### src/rtl/arb_pkg.sv
// ---------------------------------------------------------------------------
// arb_pkg
// Shared definitions for the eight-way round-robin arbiter.
//   ARB_N       : number of requesters (8)
//   ARB_W       : width of a requester index (3)
//   arb_state_t : arbiter FSM states (IDLE, GRANT)
//   onehot()    : converts a requester index to its one-hot grant vector
// ---------------------------------------------------------------------------
package arb_pkg;

  localparam int ARB_N = 8;
  localparam int ARB_W = 3;

  typedef enum logic {
    IDLE  = 1'b0,
    GRANT = 1'b1
  } arb_state_t;

  // Turns a requester index into the matching single-bit grant vector.
  function automatic logic [ARB_N-1:0] onehot(input logic [ARB_W-1:0] idx);
    logic [ARB_N-1:0] vec;
    vec      = '0;
    vec[idx] = 1'b1;
    return vec;
  endfunction

endpackage

### src/rtl/rr_arbiter8_prio_enc8.sv
// ---------------------------------------------------------------------------
// prio_enc8
// Combinational lowest-set-bit priority encoder for an 8-bit vector.
//   in  [7:0] : vector to encode
//   pos [2:0] : index of the lowest set bit of in (0 when in is all zeros)
//   any       : in has at least one bit set
// ---------------------------------------------------------------------------
module prio_enc8
  import arb_pkg::*;
(
  input  logic [ARB_N-1:0] in,
  output logic [ARB_W-1:0] pos,
  output logic             any
);

  // Scanning from the top down lets the lowest set bit overwrite any higher
  // one, so the last match wins and pos settles on the lowest index.
  always_comb begin
    pos = '0;
    any = |in;
    for (int i = ARB_N - 1; i >= 0; i--) begin
      if (in[i]) begin
        pos = ARB_W'(i);
      end
    end
  end

endmodule

### src/rtl/rr_arbiter8.sv
// ---------------------------------------------------------------------------
// rr_arbiter8
// Eight-requester round-robin arbiter with a per-grant hold-time limit.
// A grant is held until the winner raises done, drops its request, or has
// held the resource for MAX_HOLD cycles. Every release is followed by one
// idle cycle before the next arbitration.
//   clk       : rising-edge clock
//   rst_n     : synchronous active-low reset
//   req [7:0] : request lines, bit i belongs to client i
//   done      : current grantee is finished (ignored while idle)
//   gnt [7:0] : one-hot grant, all zeros when nothing is granted
//   gnt_id    : index of the granted client, 0 when nothing is granted
//   gnt_valid : a grant is active
//   timeout   : one-cycle pulse when a grant hit the hold limit
// ---------------------------------------------------------------------------
module rr_arbiter8
  import arb_pkg::*;
#(
  parameter int N        = 8,
  parameter int MAX_HOLD = 16
) (
  input  logic             clk,
  input  logic             rst_n,
  input  logic [N-1:0]     req,
  input  logic             done,
  output logic [N-1:0]     gnt,
  output logic [ARB_W-1:0] gnt_id,
  output logic             gnt_valid,
  output logic             timeout
);

  localparam int HW = (MAX_HOLD > 1) ? $clog2(MAX_HOLD) : 1;
  localparam logic [HW-1:0] HOLD_LAST = HW'(MAX_HOLD - 1);

  arb_state_t       state_q, state_d;
  logic [ARB_W-1:0] ptr_q, ptr_d;
  logic [HW-1:0]    hold_cnt_q, hold_cnt_d;
  logic [N-1:0]     gnt_q, gnt_d;
  logic [ARB_W-1:0] gnt_id_q, gnt_id_d;
  logic             gnt_valid_q, gnt_valid_d;
  logic             timeout_q, timeout_d;

  logic [ARB_N-1:0] rot;
  logic [ARB_W-1:0] rot_pos;
  logic             rot_any;
  logic [ARB_W-1:0] winner;
  logic             client_release;
  logic             hold_expired;

  // Rotate the requests right by the pointer so that the client at ptr
  // lands in bit 0; the 3-bit index sum wraps naturally around the ring.
  always_comb begin
    rot = '0;
    for (int i = 0; i < ARB_N; i++) begin
      rot[i] = req[ARB_W'(i) + ptr_q];
    end
  end

  prio_enc8 u_prio_enc8 (
    .in  (rot),
    .pos (rot_pos),
    .any (rot_any)
  );

  // Undo the rotation: the encoder position is relative to ptr.
  assign winner = rot_pos + ptr_q;

  // A client-initiated release takes precedence over the hold limit, so a
  // timeout is only reported when the grantee did not give up on its own.
  assign client_release = done | ~req[gnt_id_q];
  assign hold_expired   = (hold_cnt_q == HOLD_LAST);

  // Next-state logic: arbitrate in IDLE, hold and count in GRANT, and on
  // release advance the pointer past the grantee and clear the outputs.
  always_comb begin
    state_d     = state_q;
    ptr_d       = ptr_q;
    hold_cnt_d  = hold_cnt_q;
    gnt_d       = gnt_q;
    gnt_id_d    = gnt_id_q;
    gnt_valid_d = gnt_valid_q;
    timeout_d   = 1'b0;

    unique case (state_q)
      IDLE: begin
        hold_cnt_d  = '0;
        gnt_d       = '0;
        gnt_id_d    = '0;
        gnt_valid_d = 1'b0;
        if (rot_any) begin
          gnt_d       = onehot(winner);
          gnt_id_d    = winner;
          gnt_valid_d = 1'b1;
          state_d     = GRANT;
        end
      end
      GRANT: begin
        if (client_release || hold_expired) begin
          state_d     = IDLE;
          ptr_d       = gnt_id_q + ARB_W'(1);
          hold_cnt_d  = '0;
          gnt_d       = '0;
          gnt_id_d    = '0;
          gnt_valid_d = 1'b0;
          timeout_d   = hold_expired & ~client_release;
        end else begin
          hold_cnt_d = hold_cnt_q + HW'(1);
        end
      end
      default: begin
        state_d = IDLE;
      end
    endcase
  end

  // State and output registers; reset returns everything to idle with the
  // pointer at client 0 and no completion or timeout reported.
  always_ff @(posedge clk) begin
    if (!rst_n) begin
      state_q     <= IDLE;
      ptr_q       <= '0;
      hold_cnt_q  <= '0;
      gnt_q       <= '0;
      gnt_id_q    <= '0;
      gnt_valid_q <= 1'b0;
      timeout_q   <= 1'b0;
    end else begin
      state_q     <= state_d;
      ptr_q       <= ptr_d;
      hold_cnt_q  <= hold_cnt_d;
      gnt_q       <= gnt_d;
      gnt_id_q    <= gnt_id_d;
      gnt_valid_q <= gnt_valid_d;
      timeout_q   <= timeout_d;
    end
  end

  assign gnt       = gnt_q;
  assign gnt_id    = gnt_id_q;
  assign gnt_valid = gnt_valid_q;
  assign timeout   = timeout_q;

endmodule

### config.mk
export PLATFORM = asap7
export DESIGN_NAME = rr_arbiter8
export DESIGN_NICKNAME = d
export VERILOG_FILES = /design/src/rtl/arb_pkg.sv /design/src/rtl/rr_arbiter8_prio_enc8.sv /design/src/rtl/rr_arbiter8.sv
export SDC_FILE = /design/constraint.sdc
export NUM_CORES = 1
export LEC_CHECK = 0
export BUFFER_PORTS_ARGS = -buffer_cell BUFx2_ASAP7_75t_R
export CORE_AREA = 2 2 8.7 8.9
export CORNER = TC
export DETAILED_ROUTE_END_ITERATION = 10
export DIE_AREA = 0 0 10.7 10.9
export PLACE_DENSITY = 0.81
export SYNTH_ARGS = -nofsm -noshare
export SYNTH_HDL_FRONTEND = slang
export SYNTH_HIERARCHICAL = 1
export SYNTH_MINIMUM_KEEP_SIZE = 0
export SYNTH_SLANG_ARGS = --single-unit
### constraint.sdc
# times in ps, capacitances in fF
create_clock -name clk -period 660 [get_ports clk]
set_clock_uncertainty 20 [all_clocks]
set_input_delay 132 -clock clk [delete_from_list [all_inputs] [get_ports clk]]
set_output_delay 132 -clock clk [all_outputs]
set_load 1 [all_outputs]
==> metrics.md, run 1 <==
| Metric | Value |
|---|---|
| Drt drc | `0` |
| Max_cap viols | `0` |
| Reg2Reg Launch Point | `ptr_q[0]` |
| Pleak | `21.8 nW` |
| Most frequent cells after synthesis | `INVx1 (33), DFFHQNx1 (21), AND2x2 (17), NAND2x1 (16), AO21x1 (15)` |
| Setup TNS | `0 ps` |
| Startpoint Class | `flop` |
| Asr flop ratio synth | `0%` |
| Final Hold Fails | `0` |
| Register area share after synthesis | `25.0%` |
| Largest stage delay on the critical path | `104 ps` |
| Fraction of layout cells with a size suffix above 1 | `36.9%` |
| Reg2reg path depth | `11` |
| Deepest clock path buffer count | `2` |
| Worst-Skew Late Latency | `49 ps` |
| Req. time, crit path | `677 ps` |
| Final GP Congestion | `0.507` |
| P&R area growth vs syn | `10.8%` |
| Final setup viols | `0` |
| Mapped Area | `24.5 µm²` |
| Mapped Cells | `208` |
| Largest cells by area after synthesis | `DFFHQNx1 (25%), AOI211x1 (8.6%), AND2x2 (6.1%)` |
| Grt ovf | `0` |
| FMAX | `1.71 GHz` |
| Worst reg2reg setup slack | `74 ps` |
| Worst-margin pin slew | `198 ps` |
| Root Buffer Master | `BUFx2` |
| Storage cell area | `6.12 µm²` |
| Core Box Area | `43.0 µm²` |
| Wire length per cell | `1.59 µm` |
| Drt total wl | `434 µm` |
| Fin util | `63.1%` |
| Antenna Nets Post-Route | `0` |
| Synthesized net count | `220` |
| Peak VDD IR | `0.00180 V` |
| Total number of vias | `1746` |
| Antenna Cells | `0` |
| Vias in the first global route | `1572` |
| HP Class | `flop to flop` |
| Placement Setup Slack | `68.7 ps` |
| Setup ws final | `74.1 ps` |
| CTS clk-pin slew, worst paths | `39 ps` |
| CP max FO | `17` |
| Worst R2R End | `gnt[0]` |
| Post-synth top area share | `25.0%` |
| Total GRT Usage | `4.48%` |
| Most common cell in the netlist | `INVx1` |
| Die height | `10.9 µm` |
| Final Slew Violations | `0` |
| Drt initial violations | `43` |
| WP buf/inv | `2` |
| Multi-input combinational cell area | `16.0 µm²` |
| Nets | `238` |
| Pwr per Cell Area | `8830 mW/mm²` |
| Cell taking the most area after synthesis | `DFFHQNx1` |
| I/O pin count | `24` |
| Setup Crit Path Kind | `flop to flop` |
| First-pass GRT wire length | `707 µm` |
| Die area | `117 µm²` |
| Yosys reg bits | `21` |
| Relative slew slack | `38.0%` |
| Largest net degree at the start of global routing | `21` |
| Slowest library cell on the worst path | `FAx1` |
| Status | `finished clean` |
| Fin crit share | `88.8%` |
| CP endpoint kind | `flop` |
| Final HPWL DP | `353 µm` |
| CP top delay family | `compound AO/OA/AOI/OAI gates` |
| Drt first pass iters | `2` |
| Vias/cell | `6.40` |
| Filler instances | `249` |
| RSZ-0062 raised after global routing | `false` |
| # port buffers | `23` |
| Setup bufs post-CTS | `0` |
| Mean Syn Cell Area | `0.118 µm²` |
| Worst Hold Endpoint | `gnt[7]` |
| Main synth FF type | `DFFHQNx1` |
| Sink Count | `21` |
| CP Cell Sequence | `INVx1 > AOI211x1 > AO21x1 > OR3x1 > INVx1 > AO221x1 > NAND2x1 > FAx1 > OR4x1 > NOR2x1 > OA21x2` |
| Min-delay src | `gnt[7]` |
| Post-layout min period | `586 ps` |
| Resized Gates After CTS | `0` |
| Worst Path Arrival | `602 ps` |
| Hold depth | `1` |
| CTS Hold Buffers Added | `0` |
| Row count | `24` |
| Post-synthesis cell type count | `31` |
| Yosys warns | `33` |
| Initial core utilization | `57.0%` |
| Worst path most repeated cell | `INVx1` |
| H-Tree Depth | `1` |
| CTS tree | `built` |
| TritonCTS Buffers | `3` |
| Die Wd | `10.7 µm` |
power breakdown:
group          switching (mW)  internal (mW)
Combinational          0.0793         0.0717
Clock                  0.0119         0.0110
Sequential             0.0136         0.0524
worst max-delay path by stage:
stage,startpoint,end,cells after the start
floorplan,req[4],gnt[0],13
global placement,req[4],gnt[4],14
detailed placement,req[4],gnt[4],14
CTS,ptr_q[0],gnt[4],11
global route,ptr_q[0],gnt[4],11
finish,ptr_q[0],gnt[0],11
sequential cells by signal, summed over array words and instances, names as in the netlist:
name        cells
timeout         1
gnt             8
hold_cnt_q      4
ptr_q           3
gnt_valid       1
gnt_id          3
state_q         1
per-stage QoR:
step           cells  power, mW  cell area, µm²  hold WS [ps]
2_1_floorplan    208      0.203            24.5          30.7
3_3_place_gp     269      0.217            26.8          32.0
6_report         273      0.240            27.2          31.3
3_5_place_dp     269      0.219            26.8          32.4
5_1_grt          273      0.250            27.2          33.3
4_1_cts          273      0.241            27.2          31.5
cells by family (layout without fill, tap and decap cells):
| family | Yosys count | in the layout | share of synthesized area, % |
|---|---|---|---|
| xor gates and xnor gates | 10 | 10 | 6.54 |
| AOI/OAI and AO/OA | 68 | 68 | 34.2 |
| buffers and inverters | 45 | 62 | 9.98 |
| DFF | 21 | 21 | 25.0 |
| and+or+nand+nor | 63 | 63 | 23.5 |
| adders and majority gates | 1 | 1 | 0.832 |
per-layer routing:
metal  GRT usage (%)  vias to the layer above  share of wire (%)  routed length, µm
M5             0.868                        0                3.2                 14
M4              1.76                       16                6.7                 29
M2              10.6                      912                 43                187
M3              8.44                       70                 47                203
M7                 0                        -                  0                  0
M1                 -                      748                  -                  -
M6                 0                        0                  0                  0
layout by cell type, fill, tap and decap left out, types with 5 or more instances in the layout:
master,instances
NOR2x1,5
AND2x2,17
AND3x1,8
INVx1,33
XNOR2x2,7
OA211x2,5
AOI21x1,8
AOI211x1,12
OA21x2,14
DFFHQNx1,21
OR3x1,5
AO21x1,15
NAND2x1,16
BUFx2,26
final cells by class:
cell class	instances	share of cell area, %
Multi-Input combinational cell	142	58.7
Sequential cell	21	22.5
Timing Repair Buffer	24	6.49
Inverter	34	5.53
Tap cell	48	5.15
Clock buffer	4	1.56
Power figures use the tool's default switching activity.
==> run 2: changes to the inputs <==
--- a/config.mk
+++ b/config.mk
@@ -5,7 +5,7 @@
 export SDC_FILE = /design/constraint.sdc
 export NUM_CORES = 1
 export LEC_CHECK = 0
-export BUFFER_PORTS_ARGS = -buffer_cell BUFx2_ASAP7_75t_R
+export BUFFER_PORTS_ARGS = -buffer_cell BUFx4_ASAP7_75t_R
 export CORE_AREA = 2 2 8.7 8.9
 export CORNER = TC
 export DETAILED_ROUTE_END_ITERATION = 10
==> metrics.md, run 2 (same netlist as run 1, synthesis figures left out) <==
| Metric | Value |
|---|---|
| Deepest clock path buffer count | `2 (unchanged)` |
| Peak VDD IR | `0.00179 V (-0.32%)` |
| Status | `finished clean` |
| CP max FO | `17 (unchanged)` |
| HP Class | `flop to flop` |
| M4 wire length | `34 µm (+17%)` |
| Drt first pass iters | `2 (unchanged)` |
| H-Tree Depth | `1 (unchanged)` |
| Initial core utilization | `57.0% (unchanged)` |
| Resized Gates After CTS | `0 (unchanged)` |
| Antenna Nets Post-Route | `0 (unchanged)` |
| CP Cell Sequence | `INVx1 > AOI211x1 > AO21x1 > OR3x1 > INVx1 > AO221x1 > NAND2x1 > FAx1 > OR4x1 > NOR2x1 > OA21x2` |
| Setup bufs post-CTS | `0 (unchanged)` |
| Final Hold Fails | `0 (unchanged)` |
| Worst-Skew Late Latency | `48 ps (about the same)` |
| Fin crit share | `88.1% (-0.72 points)` |
| Most frequent cells in the layout | `INVx1 (33), BUFx4 (23), DFFHQNx1 (21), AND2x2 (17), NAND2x1 (16)` |
| Vias/cell | `6.47 (+1.2%)` |
| Setup ws final | `78.8 ps (+4.77 ps)` |
| TritonCTS Buffers | `3 (unchanged)` |
| Nets | `238 (unchanged)` |
| Slowest library cell on the worst path | `FAx1` |
| M2 Routed Length | `176 µm (-5.9%)` |
| Row count | `24 (unchanged)` |
| CTS clk-pin slew, worst paths | `37 ps (-3 ps)` |
| I/O pin count | `24 (unchanged)` |
| Die area | `117 µm² (unchanged)` |
| Total number of vias | `1767 (+1.2%)` |
| Final GP Congestion | `0.502 (-0.99%)` |
| P&R area growth vs syn | `13.5%` |
| Setup Crit Path Kind | `flop to flop` |
| Drt initial violations | `58 (+35%)` |
| # port buffers | `23 (unchanged)` |
| Worst path most repeated cell | `INVx1` |
| Fraction of layout cells with a size suffix above 1 | `36.9% (unchanged)` |
| Post-layout min period | `581 ps (-4.77 ps)` |
| RSZ-0062 raised after global routing | `false` |
| Root Buffer Master | `BUFx2` |
| CP endpoint kind | `flop` |
| Pleak | `23.4 nW (+7.4%)` |
| Setup TNS | `0 ps (unchanged)` |
| Fin util | `64.7% (+1.6 points)` |
| Sink Count | `21 (unchanged)` |
| CTS Hold Buffers Added | `0 (unchanged)` |
| Grt ovf | `0 (unchanged)` |
| Final HPWL DP | `350 µm (-0.88%)` |
| Final Slew Violations | `0 (unchanged)` |
| Antenna Cells | `0 (unchanged)` |
| CTS tree | `built` |
| Pwr per Cell Area | `8740 mW/mm² (-1.0%)` |
| Placement Setup Slack | `62.2 ps (-6.50 ps)` |
| WHS | `31.1 ps (-0.157 ps)` |
| Relative slew slack | `37.0% (-1.0 points)` |
| Drt total wl | `422 µm (-2.8%)` |
| Vias in the first global route | `1597 (+1.6%)` |
| FMAX | `1.72 GHz (+0.82%)` |
| Final setup viols | `0 (unchanged)` |
| Max FFs per register | `8 (unchanged)` |
| First-pass GRT wire length | `726 µm (+2.7%)` |
| Worst Path Arrival | `599 ps (-4 ps)` |
| Req. time, crit path | `677 ps (about the same)` |
| M3 Wirelength | `193 µm (-4.9%)` |
| Largest net degree at the start of global routing | `21 (unchanged)` |
| Core Box Area | `43.0 µm² (unchanged)` |
| Most common cell after layout, fill and taps aside | `INVx1` |
| Drt drc | `0 (unchanged)` |
| Startpoint Class | `flop` |
| Die Wd | `10.7 µm (unchanged)` |
| Wire length per cell | `1.55 µm (-2.8%)` |
| Total GRT Usage | `4.59% (+0.12 points)` |
| Largest stage delay on the critical path | `104 ps (about the same)` |
| Die height | `10.9 µm (unchanged)` |
| Worst-margin pin slew | `202 ps (+3.24 ps)` |
| Pwr Total | `0.243 mW (+1.4%)` |
| Max_cap viols | `0 (unchanged)` |
run 2: cell types whose count changed in the layout (fill, tap and decap cells not counted):
cell	previous run	this run
BUFx4	0	23
BUFx2	26	3
run 2: final cells by class:
cell class              instances  area (µm²)
multi-input cells             142        16.0
fillers                       244        15.2
flip-flops and latches         21        6.12
repair buffers                 24        2.43
inverters                      34        1.50
well taps                      48        1.40
clock buffers                   4       0.423
run 2: worst max-delay path: cells and delay by family (launching register included):
family	cells	cell delay, ps
and+or+nand+nor	4	121
AOI/OAI and AO/OA	4	127
DFF	1	89
adders and majority gates	1	104
buffers and inverters	2	107
run 2: worst paths after layout:
| kind | start | to | slack [ps] | cells past startpoint |
|---|---|---|---|---|
| max | ptr_q[0] | gnt[0] | 79 | 11 |
| min | gnt[3] | gnt[3] | 31 | 1 |
| max reg2reg | ptr_q[0] | gnt[0] | 79 | 11 |
| min reg2reg | gnt[3] | gnt[3] | 31 | 1 |
run 2: per-stage QoR:
step / cells / instance area [µm²]
final: 273 / 27.8
after global routing: 273 / 27.8
after CTS: 273 / 27.8
after detailed placement: 269 / 27.4
after global placement: 269 / 27.4
after floorplan: 208 / 24.5
run 2: where the power goes:
part / leakage (nW) / internal, mW / switching [mW]
sequential: 4.66 / 0.0524 / 0.0137
combinational: 18.2 / 0.0759 / 0.0786
clock: 0.512 / 0.0110 / 0.0118
run 2: routing by layer:
metal  vias to the layer above  global-route usage [%]  part of all wire, %
M6                           0                       0                    0
M3                          85                    8.41                   46
M2                         913                    10.9                   42
M4                          21                    1.83                  8.1
M5                           0                    1.22                  4.0
M1                         748                       -                    -
M7                           -                       0                    0
